<file path="src/rtl/code_conv_arbiter.sv">
// code_conv_arbiter
// Two requesters share one 3-to-4 code converter. At most one transaction
// is outstanding. Ties are broken by a round-robin priority pointer that
// starts at PRIO_INIT after reset.
// Optional build macro ARB_STATS_EN adds per-requester saturating grant
// counters on ports grant_cnt0 / grant_cnt1.
module code_conv_arbiter #(
   parameter int unsigned PRIO_INIT = 0
) (
   input  logic       clk,
   input  logic       rst,
   input  logic       req0_valid,
   input  logic [2:0] req0_code,
   output logic       req0_ready,
   output logic       resp0_valid,
   output logic [3:0] resp0_data,
   input  logic       resp0_ready,
   input  logic       req1_valid,
   input  logic [2:0] req1_code,
   output logic       req1_ready,
   output logic       resp1_valid,
   output logic [3:0] resp1_data,
   input  logic       resp1_ready,
   output logic       busy
`ifdef ARB_STATS_EN
   ,
   output logic [7:0] grant_cnt0,
   output logic [7:0] grant_cnt1
`endif
);

   typedef enum logic [1:0] {
      IDLE = 2'd0,
      CONV = 2'd1,
      RESP = 2'd2
   } state_t;

   localparam logic PRIO_RST = (PRIO_INIT != 0);

   state_t     state_q, state_d;
   logic       prio_q, prio_d;
   logic [2:0] code_q, code_d;
   logic       grant_q, grant_d;
   logic [3:0] result_q, result_d;

   logic       any_req;
   logic       win;

   // Shared converter table
   function automatic logic [3:0] conv_map(input logic [2:0] c);
      logic [3:0] r;
      case (c)
         3'd0:    r = 4'd1;
         3'd1:    r = 4'd9;
         3'd2:    r = 4'd7;
         3'd3:    r = 4'd6;
         3'd4:    r = 4'd0;
         3'd5:    r = 4'd3;
         3'd6:    r = 4'd1;
         default: r = 4'd9;
      endcase
      return r;
   endfunction

   // Arbitration: pointer decides ties, a lone requester always wins
   always_comb begin
      any_req = req0_valid | req1_valid;
      win     = (req0_valid && req1_valid) ? prio_q : req1_valid;
   end

   // State register and datapath registers
   always_ff @(posedge clk) begin
      if (rst) begin
         state_q  <= IDLE;
         prio_q   <= PRIO_RST;
         code_q   <= '0;
         grant_q  <= 1'b0;
         result_q <= '0;
      end else begin
         state_q  <= state_d;
         prio_q   <= prio_d;
         code_q   <= code_d;
         grant_q  <= grant_d;
         result_q <= result_d;
      end
   end

   // Next-state logic and all outputs
   always_comb begin
      state_d     = state_q;
      prio_d      = prio_q;
      code_d      = code_q;
      grant_d     = grant_q;
      result_d    = result_q;
      req0_ready  = 1'b0;
      req1_ready  = 1'b0;
      resp0_valid = 1'b0;
      resp0_data  = '0;
      resp1_valid = 1'b0;
      resp1_data  = '0;
      busy        = 1'b0;
      case (state_q)
         IDLE: begin
            if (any_req) begin
               req0_ready = ~win;
               req1_ready = win;
               code_d     = win ? req1_code : req0_code;
               grant_d    = win;
               prio_d     = ~win;
               state_d    = CONV;
            end
         end
         CONV: begin
            busy     = 1'b1;
            result_d = conv_map(code_q);
            state_d  = RESP;
         end
         RESP: begin
            busy = 1'b1;
            if (grant_q) begin
               resp1_valid = 1'b1;
               resp1_data  = result_q;
               if (resp1_ready) state_d = IDLE;
            end else begin
               resp0_valid = 1'b1;
               resp0_data  = result_q;
               if (resp0_ready) state_d = IDLE;
            end
         end
         default: begin
            state_d = IDLE;
         end
      endcase
   end

`ifdef ARB_STATS_EN
   logic [7:0] cnt0_q, cnt0_d;
   logic [7:0] cnt1_q, cnt1_d;

   // Saturating grant counters, bumped on each accept handshake
   always_comb begin
      cnt0_d = cnt0_q;
      cnt1_d = cnt1_q;
      if (req0_ready && (cnt0_q != 8'hFF)) cnt0_d = cnt0_q + 8'd1;
      if (req1_ready && (cnt1_q != 8'hFF)) cnt1_d = cnt1_q + 8'd1;
   end

   // Counter registers
   always_ff @(posedge clk) begin
      if (rst) begin
         cnt0_q <= '0;
         cnt1_q <= '0;
      end else begin
         cnt0_q <= cnt0_d;
         cnt1_q <= cnt1_d;
      end
   end

   assign grant_cnt0 = cnt0_q;
   assign grant_cnt1 = cnt1_q;
`endif

endmodule

</file>
<file path="config.mk">
export PLATFORM = ihp-sg13g2
export DESIGN_NAME = code_conv_arbiter
export DESIGN_NICKNAME = d
export VERILOG_FILES = /design/src/rtl/code_conv_arbiter.sv
export SDC_FILE = /design/constraint.sdc
export NUM_CORES = 1
export LEC_CHECK = 0
export BUFFER_PORTS_ARGS = -buffer_cell sg13g2_buf_2
export CAP_MARGIN = 20
export CORE_MARGIN = 20
export CORE_UTILIZATION = 25
export CTS_BUF_LIST = sg13g2_buf_8 sg13g2_buf_16
export CTS_CLUSTER_SIZE = 4
export DETAILED_ROUTE_END_ITERATION = 10
export GPL_TIMING_DRIVEN = 1
export HOLD_SLACK_MARGIN = 0.03
export PLACE_DENSITY_LB_ADDON = 0.25
export SLEW_MARGIN = 20
export SYNTH_ARGS = -nofsm -noshare
export SYNTH_HDL_FRONTEND = slang
export SYNTH_SLANG_ARGS = --single-unit
</file>
<file path="constraint.sdc">
create_clock -name clk -period 0.9 [get_ports clk]
set_input_delay 0.045 -clock clk [delete_from_list [all_inputs] [get_ports clk]]
set_output_delay 0.045 -clock clk [all_outputs]
set_load 0.02 [all_outputs]
</file>
## After elaboration in Yosys (flattened, before gate mapping)

Cells that the tools add are included.

| storage, ports and cells | value |
|---|---|
| flip-flop bits (word level) | 11 |
| input bits | 12 |
| output and inout port bits | 13 |
| logic and storage cells | 45 |

| cells by class | value |
|---|---|
| equality and inequality tests | 10 |
| multiplexer cells | 21 |
| bitwise logic cells | 2 |
| reduce and logical (&&, ||, !) cells | 7 |

Operators with widths:

| kind | number |
|---|---|
| one-hot mux 4 bit (5 select lines) | 1 |
| 2-to-1 mux 4 bit | 4 |
| 2-to-1 mux 1 bit | 10 |
| equality test 3 bit (second input constant) | 3 |
| 2-to-1 mux 2 bit | 4 |
| equality test 3 x 2 -> 1 bit (second input constant) | 2 |
| inequality test 3 bit (second input constant) | 2 |
| one-hot mux 2 bit (3 select lines) | 1 |
| OR reduction 2 bit | 2 |
| zero test 3 bit | 1 |
| 2-to-1 mux 3 bit | 1 |
| AND reduction 3 bit | 1 |
| equality test 2 x 1 -> 1 bit (second input constant) | 1 |
| equality test 2 bit (second input constant) | 1 |
| zero test 2 bit | 1 |
| inequality test 2 bit (second input constant) | 1 |
| AND reduction 2 bit | 1 |
| logical AND 1 bit | 1 |
| NOT 1 bit | 1 |
| OR 1 bit | 1 |

## Logic depth before layout (Yosys ltp)

Gate-level depths: netlist of run 1.

| depth | value |
|---|---|
| word-level depth | 5 |
| depth in mapped cells | 4 |
| mapped depth without buffers | 4 |

## Least setup slack after synthesis of run 1

No wires, ideal clock.

| path | value |
|---|---|
| kind | register to output |
| start | register state_q[1] |
| end | output resp1_data[0] |
| arrival time | 0.653 ns |
| path slack | 0.202 ns |
| cell stages (with the launch flop) | 4 |
| buffers on the path | 0 |
| cell sequence | dfrbpq_1 -> nor2b_1 -> and2_2 -> and2_1 |

| between the ends | value |
|---|---|
| longest elaborated chain between the ends | 2 |

RTL lines:

| element | line | source |
|---|---|---|
| start: declaration | 40 | `state_t state_q, state_d;` |
| start signal: assignment | 80 | `state_q <= state_d;` |
| equality test 2 bit | 102 | `case (state_q)` |
| 2-to-1 mux 4 bit | 102 |  |
| end: declaration | 22 | `output logic [3:0] resp1_data,` |

No other way between the ends.

## Final worst setup path of run 1

| path | value |
|---|---|
| start | register state_q[1] |
| end | output resp1_data[3] |

Same word-level chain as after synthesis.

==> results of run 1 <==
[sequential cells by signal (all words and copies together), names as in the netlist]
name,flops
prio_q,1
state_q,2
grant_q,1
result_q,4
code_q,3
[cell families after synthesis]
group | count (synthesis)
other | 1
AO/OA/AOI/OAI | 18
buffers and inverters | 6
flip-flops | 11
AND/OR/NAND/NOR | 48
[report_power, final]
group          switching, mW  internal, mW  total, mW
logic                 0.0998        0.0893      0.189
registers             0.0294         0.723      0.752
clock network          0.122         0.249      0.371
total                  0.251          1.06       1.31
[metrics by stage]
stage	hold WS [ns]	instance area [um2]	instances	setup WS [ns]	power, mW
3_5_place_dp	0.2358	1530	119	0.1394	0.9461
4_1_cts	0.1015	1608	123	0.03699	1.325
6_report	0.1029	1617	124	0.06233	1.312
3_3_place_gp	0.2338	1530	119	0.1575	0.9424
2_1_floorplan	0.1602	1305	94	0.2021	0.8773
5_1_grt	0.1041	1617	124	0.006024	1.371
[cell usage after synthesis (2+ instances only)]
master	instances	area share, %
a21oi_1	6	4.4
a221oi_1	4	4.7
and2_1	12	8.8
dfrbpq_1	11	44
inv_1	4	1.8
nand2_1	5	2.9
nand2b_1	6	4.4
nand2b_2	2	2.4
nand3_1	2	1.5
nand3b_1	3	3.1
nor2_1	3	1.8
nor2_2	2	1.8
nor2b_1	3	2.2
nor3_1	2	1.5
o21ai_1	7	5.2
or2_1	2	1.5
[critical path: stages, from the launching register on]
cell and delay (ns):
dfrbpq_2 0.21, nor2b_1 0.12, and2_2 0.14, and2_1 0.09
buf_2 0.10
[layer usage]
layer,wire length [um],track usage [%]
Metal2,1198,6.913
Metal3,1345,5.943
Metal4,34,0
Metal5,0,0
[area by class of cell]
type | instances | area [um2] | area share (%)
inverter | 5 | 29.03 | 1.796
multi-input combinational | 66 | 647.7 | 40.07
timing repair buffer | 27 | 241.3 | 14.93
clock buffer | 3 | 70.76 | 4.377
tie | 11 | 79.83 | 4.938
clock inverter | 1 | 5.443 | 0.3367
sequential | 11 | 542.5 | 33.56
[what timing repair did]
action	4_1_cts	5_1_grt
setup endpoints to repair	4	6
pin swaps	0	1
gates resized for setup	1	1
setup buffers	0	1
cloned	0	0
[worst paths after layout]
kind | from | to | slack (ns) | depth (start not counted)
min reg2reg | result_q[2] | result_q[2] | 0.31 | 2
max | state_q[1] | resp1_data[3] | 0.06 | 4
min | rst | grant_q | 0.10 | 2
max reg2reg | state_q[0] | code_q[1] | 0.18 | 3
==> flow_metrics.env, run 1 <==
export IMPL_drt_iter0_markers=12
export IMPL_min_path_type="in -> reg"
export IMPL_grt_pass1_vias=720
export IMPL_dieArea_um2=12140
export IMPL_antenna_found_initial=0
export IMPL_overflow=0
export IMPL_clock_sinks=11
export IMPL_dp_hpwl_um=2169
export IMPL_synth_comb_area_leader="simple AND/OR/NAND/NOR gates"
export IMPL_core_um2=4473
export IMPL_cap_violations=0
export IMPL_drv_fanout=0
export IMPL_outcome="completed"
export IMPL_min_period_ns=0.8377
export IMPL_final_common_cell="buf_2"
export IMPL_viasPerCell=5.347
export IMPL_initial_core_util_pct=27.55
export IMPL_io_buffer_count=24
export IMPL_synthMuxAreaShare_pct=0
export IMPL_route_antenna_remaining_nets=0
export IMPL_synth_seq_cells=11
export IMPL_route_detailed_drc=0
export IMPL_clock_path_buffers=2
export IMPL_cts_tree="done"
export IMPL_ys_flop_type="dfrbpq_1"
export IMPL_firstDrtPassIters=4
export IMPL_area_growth_pct=31.22
export IMPL_cts_root_buf="buf_8"
export IMPL_netlist_area_um2=1232
export IMPL_die_y_um=110.2
export IMPL_fin_util_pct=36.15
export IMPL_critPathLaunchType="register"
export IMPL_fp_row_count=17
export IMPL_slew_headroom_pct=94.93
export IMPL_max_freq_mhz=1194
export IMPL_finalHoldViolCount=0
export IMPL_required_ns=0.85
export IMPL_finClkSkew_ns=0.0005728
export IMPL_grt_pass1_wl_um=4334
export IMPL_min_period_over_period_pct=93.07
export IMPL_yosysWarnings=1
export IMPL_synth_xor_area_share_pct=0
export IMPL_synth_compound_area_share_pct=15.17
export IMPL_powerDensity_nw_per_um2=811.7
export IMPL_grt_max_degree=9
export IMPL_die_w_um=110.2
export IMPL_final_max_slew_violation_count=0
export IMPL_layout_nets=137
export IMPL_track_usage_pct=3.192
export IMPL_cts_buffers=3
export IMPL_post_drt_wl_per_cell_um=20.79
export IMPL_vdd_drop_max_mv=7.759
export IMPL_fin_setup_tns_ns=0
export IMPL_synthCells=84
export IMPL_htreeDepth=1
export IMPL_tightestPinTransition_ns=0.1271
export IMPL_drt_total_wl_um=2578
export IMPL_worstSetupPathType="reg -> out"
export IMPL_grt_setup_unrepaired="no"
export IMPL_insertedDiodeCount=0
export IMPL_hold_buffers=0
export IMPL_clk_pin_slew_ns=0.03
export IMPL_critical_path_arrival_ns=0.79
export IMPL_cp_end_kind="primary output"
export IMPL_fill_cells=314
export IMPL_cp_max_fo=6
export IMPL_p_leak_nw=182.5
export IMPL_io_pins=25
export IMPL_clk_latency_ns=0.12
export IMPL_place_congestion=0.5157
export IMPL_synth_seq_area_share_pct=43.74
export IMPL_yosys_area_share_simple_pct=37.41
export IMPL_postSynthAreaPerCell_um2=14.67
export IMPL_tap_cells=0
export IMPL_drive_above_1_share_pct=31.45
export IMPL_vias=663
export IMPL_yosysUniqueCellTypes=26
export IMPL_final_cell_mix="25 x buf_2, 12 x and2_1, 11 x tiehi, 9 x dfrbpq_1, 7 x o21ai_1"
export IMPL_final_setup_viol_count=0
No activity file was read; power rests on OpenSTA's default activity.
==> run 2: changes to the inputs <==
- REMOVE_ABC_BUFFERS: default -> 1
==> run 2 against run 1 <==
Compared with the run above: flip-flop and latch count is the same; non-clock buffer count is the same; clock skew is essentially flat; power grew 0.25%; largest power group unchanged; critical path type unchanged; count of clock-buffer cells in the layout is the same; routed wire length shrank 2.1%; highest routed layer unchanged; sequential share of layout area shrank 0.075 points; die area is the same; critical path depth is the same; worst setup slack gained 0.014 ns; via count shrank 0.60%; sequential power is essentially flat.
==> flow_metrics.env, run 2 (synthesis gave the netlist of run 1 again) <==
export IMPL_firstDrtPassIters=4
export IMPL_io_pins=25
export IMPL_reg2reg_slack_ns=0.18
export IMPL_slew_headroom_pct=94.96
export IMPL_p_seq_share_pct=57.2
export IMPL_required_ns=0.85
export IMPL_antenna_found_initial=0
export IMPL_fin_area_um2=1620
export IMPL_min_to="grant_q"
export IMPL_die_y_um=110.2
export IMPL_drt_total_wl_um=2524
export IMPL_outcome="completed"
export IMPL_fill_cells=310
export IMPL_powerDensity_nw_per_um2=811.9
export IMPL_critical_path_arrival_ns=0.78
export IMPL_tap_cells=0
export IMPL_hold_buffers=0
export IMPL_rr_startpoint="state_q[0]"
export IMPL_max_freq_mhz=1214
export IMPL_cts_tree="done"
export IMPL_final_setup_worst_slack_ns=0.07634
export IMPL_tightestPinTransition_ns=0.1265
export IMPL_layout_nets=137
export IMPL_power_switching_mw=0.2529
export IMPL_cp_end_kind="primary output"
export IMPL_final_common_cell="buf_2"
export IMPL_place_congestion=0.5204
export IMPL_p_int_mw=1.062
export IMPL_fp_row_count=17
export IMPL_p_leak_nw=183.4
export IMPL_final_setup_viol_count=0
export IMPL_worstReg2RegEnd="code_q[1]"
export IMPL_cp_max_fo=6
export IMPL_post_drt_wl_per_cell_um=20.35
export IMPL_hold_depth=2
export IMPL_startpoint="state_q[1]"
export IMPL_fin_cells=124
export IMPL_route_antenna_remaining_nets=0
export IMPL_clk_pin_slew_ns=0.03
export IMPL_core_um2=4473
export IMPL_min_period_ns=0.8237
export IMPL_cap_violations=0
export IMPL_grt_setup_unrepaired="no"
export IMPL_die_w_um=110.2
export IMPL_cts_root_buf="buf_8"
export IMPL_clock_path_buffers=2
export IMPL_dp_slack_ns=0.1433
export IMPL_grt_pass1_vias=690
export IMPL_drt_iter0_markers=15
export IMPL_vias=659
export IMPL_final_cell_mix="25 x buf_2, 12 x and2_1, 11 x tiehi, 9 x dfrbpq_1, 7 x o21ai_1"
export IMPL_io_buffer_count=24
export IMPL_min_period_over_period_pct=91.52
export IMPL_min_path_type="in -> reg"
export IMPL_cts_buffers=3
export IMPL_route_detailed_drc=0
export IMPL_drv_fanout=0
export IMPL_placed_area_um2=1530
export IMPL_fin_total_pwr_mw=1.315
export IMPL_grt_max_degree=9
export IMPL_viasPerCell=5.315
export IMPL_fin_setup_tns_ns=0
export IMPL_top_register="result_q"
export IMPL_vdd_drop_max_mv=4.005
export IMPL_htreeDepth=1
export IMPL_clockPowerShare_pct=28.2
export IMPL_post_place_cells=119
export IMPL_dieArea_um2=12140
export IMPL_clk_latency_ns=0.12
export IMPL_initial_core_util_pct=27.55
export IMPL_top_regs="result_q: 4 flops, code_q: 3 flops, state_q: 2 flops"
export IMPL_track_usage_pct=2.955
export IMPL_largest_reg_flops=4
export IMPL_critPathLaunchType="register"
export IMPL_clock_sinks=11
export IMPL_worstRegToRegCells=3
export IMPL_pwr_share_comb_pct=14.5
export IMPL_hold_path_startpoint="rst"
export IMPL_insertedDiodeCount=0
export IMPL_final_max_slew_violation_count=0
export IMPL_area_growth_pct=31.52
export IMPL_switching_share_pct=19.23
export IMPL_finClkSkew_ns=0.0005280
export IMPL_overflow=0
export IMPL_worstSetupPathType="reg -> out"
export IMPL_grt_pass1_wl_um=3945
export IMPL_finalHoldViolCount=0
export IMPL_drive_above_1_share_pct=32.26
export IMPL_dp_hpwl_um=2135
## run 2: cell count changes in the layout (fill, tap and decap cells not counted)
cell	before	now
nor2b_1	3	2
nor2b_2	1	2
## run 2: metal layers
layer,wire [um],GRT usage [%],up-vias
Metal1,-,-,363
Metal2,1170,6.009,286
Metal3,1331,5.796,10
Metal4,22,0,0
Metal5,0,0,-
## run 2: layout make-up
cell class              count  area, um2  area share, %
clock buffers               3      70.76          4.367
tie cells                  11      79.83          4.927
clock inverters             1      5.443         0.3359
multi-input cells          66      651.4          40.20
flip-flops and latches     11      542.5          33.48
inverters                   5      29.03          1.792
repair buffers             27      241.3          14.89
## run 2: worst max-delay path: stages (launching register included)
cell and delay [ns]:
dfrbpq_2 0.21, nor2b_2 0.12, and2_2 0.13, and2_1 0.09, buf_2 0.10
## run 2: power by group through the flow
stage          clock (mW)  combinational, mW  sequential [mW]
6_report            0.371              0.191            0.753
3_3_place_gp            0              0.188            0.755
3_5_place_dp            0              0.189            0.757
5_1_grt             0.403              0.212            0.759
2_1_floorplan           0              0.127            0.747
4_1_cts             0.386              0.191            0.752
## run 2: how the worst max path moves through the flow
stage               slack (ns)  cells past startpoint       endpoint
finish                    0.08                      4  resp1_data[3]
global route              0.02                      4  resp1_data[1]
CTS                       0.02                      4  resp1_data[0]
detailed placement        0.14                      4  resp1_data[0]
global placement          0.17                      3      code_q[1]
floorplan                 0.20                      3  resp1_data[0]
## run 2: what timing repair did
| item | 4_1_cts | 5_1_grt |
|---|---|---|
| endpoints found under the setup margin | 1 | 6 |
| setup buffers | 0 | 1 |
| gates resized for setup | 1 | 2 |
| pin swaps | 0 | 1 |
## run 2: stage by stage
stage | hold WS, ns | utilization, %
floorplan | 0.09772 | -
global placement | 0.2109 | 34.20
detailed placement | 0.2150 | 34.20
CTS | 0.07968 | 35.98
global route | 0.09007 | 36.23
finish | 0.08244 | 36.23
==> run 3: changes to the inputs <==
- PLACE_DENSITY: default -> 0.47
- PLACE_DENSITY_LB_ADDON: 0.25 -> default
==> run 3 against run 2 <==
Compared with the run above: non-clock buffer count up 1; via count unchanged; count of clock-buffer cells in the layout unchanged; critical path depth unchanged; register-to-register slack about the same; fmax down 1.7%; worst hold slack worse by 0.013 ns; worst setup slack worse by 0.015 ns; flip-flop and latch count unchanged; largest power group unchanged.
==> flow_metrics.env, run 3 (synthesis gave the netlist of run 1 again) <==
export IMPL_track_usage_pct=3.099
export IMPL_layout_nets=138
export IMPL_final_setup_viol_count=0
export IMPL_final_cell_mix="24 x buf_2, 12 x and2_1, 11 x tiehi, 9 x dfrbpq_1, 7 x o21ai_1"
export IMPL_fin_util_pct=36.35
export IMPL_fin_area_um2=1626
export IMPL_cp_num_buf_inv=1
export IMPL_pwr_share_comb_pct=14.6
export IMPL_cts_root_buf="buf_8"
export IMPL_die_w_um=110.2
export IMPL_grt_pass1_wl_um=4248
export IMPL_switching_share_pct=19.01
export IMPL_largest_reg_flops=4
export IMPL_min_period_ns=0.8382
export IMPL_grt_max_degree=9
export IMPL_cts_buffers=3
export IMPL_drive_above_1_share_pct=31.20
export IMPL_drt_total_wl_um=2566
export IMPL_p_int_mw=1.062
export IMPL_antenna_found_initial=0
export IMPL_slew_headroom_pct=94.30
export IMPL_cp_max_fo=6
export IMPL_clockPowerShare_pct=28.0
export IMPL_clk_latency_ns=0.12
export IMPL_io_pins=25
export IMPL_min_period_over_period_pct=93.14
export IMPL_io_buffer_count=24
export IMPL_htreeDepth=1
export IMPL_place_congestion=0.5159
export IMPL_drv_fanout=0
export IMPL_area_growth_pct=31.96
export IMPL_powerDensity_nw_per_um2=807.0
export IMPL_grt_setup_unrepaired="no"
export IMPL_cap_violations=0
export IMPL_crit_family="simple AND/OR/NAND/NOR gates"
export IMPL_required_ns=0.85
export IMPL_top_register="result_q"
export IMPL_fp_row_count=17
export IMPL_vdd_drop_max_mv=6.178
export IMPL_dieArea_um2=12140
export IMPL_initial_core_util_pct=27.55
export IMPL_vias=659
export IMPL_finClkSkew_ns=0.001099
export IMPL_post_drt_wl_per_cell_um=20.53
export IMPL_dp_hpwl_um=2149
export IMPL_outcome="completed"
export IMPL_critPathLaunchType="register"
export IMPL_core_um2=4473
export IMPL_min_path_type="in -> reg"
export IMPL_cp_end_kind="primary output"
export IMPL_final_common_cell="buf_2"
export IMPL_grt_pass1_vias=714
export IMPL_critical_path_arrival_ns=0.79
export IMPL_max_freq_mhz=1193
export IMPL_top_regs="result_q: 4 flops, code_q: 3 flops, state_q: 2 flops"
export IMPL_die_y_um=110.2
export IMPL_power_switching_mw=0.2494
export IMPL_cts_tree="done"
export IMPL_route_detailed_drc=0
export IMPL_worstSetupPathType="reg -> out"
export IMPL_final_max_slew_violation_count=0
export IMPL_drt_iter0_markers=31
export IMPL_clk_pin_slew_ns=0.03
export IMPL_placed_area_um2=1535
export IMPL_worstPathCellList="nor2b_2 -> and2_2 -> and2_1 -> buf_2"
export IMPL_fin_cells=125
export IMPL_hold_buffers=0
export IMPL_firstDrtPassIters=4
export IMPL_post_place_cells=120
export IMPL_tightestPinTransition_ns=0.1430
export IMPL_overflow=0
export IMPL_reg2reg_slack_ns=0.18
export IMPL_slowest_delay_ns=0.21
export IMPL_clock_sinks=11
export IMPL_p_leak_nw=182.6
export IMPL_clock_path_buffers=2
export IMPL_fin_setup_tns_ns=0
export IMPL_tap_cells=0
export IMPL_viasPerCell=5.272
export IMPL_route_antenna_remaining_nets=0
export IMPL_insertedDiodeCount=0
export IMPL_finalHoldViolCount=0
export IMPL_cp_slowest_cell="dfrbpq_2"
export IMPL_p_seq_share_pct=57.4
run 3: cell count changes in the layout (fill, tap and decap cells not counted):
cell and delta:
buf_1 +2, buf_2 -1
run 3: through the flow:
stage / setup slack [ns] / hold slack (ns) / total power [mW]
6_report: 0.06176 / 0.06951 / 1.312
5_1_grt: 0.003715 / 0.07943 / 1.375
4_1_cts: 0.03030 / 0.06954 / 1.325
2_1_floorplan: 0.2021 / 0.09772 / 0.8739
3_5_place_dp: 0.1128 / 0.2039 / 0.9466
3_3_place_gp: 0.1158 / 0.2037 / 0.9460
run 3: what timing repair did:
item,CTS,global route
pin swaps,0,1
gates resized for setup,2,1
setup buffers,0,1
setup endpoints to repair,4,4
run 3: layout make-up:
type | count | area [um2]
Tie cell | 11 | 79.83
Inverter | 5 | 29.03
Clock inverter | 1 | 5.443
Sequential cell | 11 | 542.5
Fill cell | 312 | 2847
Timing Repair Buffer | 28 | 246.8
Clock buffer | 3 | 70.76
Multi-Input combinational cell | 66 | 651.4
run 3: path summary, 6_finish.rpt:
check,start,end,depth (start not counted)
setup reg to reg,prio_q,code_q[0],3
setup / recovery,state_q[1],resp1_data[3],4
hold / removal,rst,grant_q,2
hold reg to reg,result_q[0],result_q[0],2
run 3: power groups by stage:
stage	logic [mW]	registers, mW	clock network [mW]
after floorplan	0.127	0.747	0
after global placement	0.190	0.756	0
after detailed placement	0.189	0.757	0
after CTS	0.191	0.753	0.380
after global routing	0.214	0.760	0.402
final	0.191	0.753	0.368
run 3: per-layer routing:
layer	vias up	wire, um	track usage (%)
Metal5	-	0	0
Metal4	0	21	0
Metal3	8	1317	5.472
Metal2	285	1227	7.109
Metal1	366	-	-
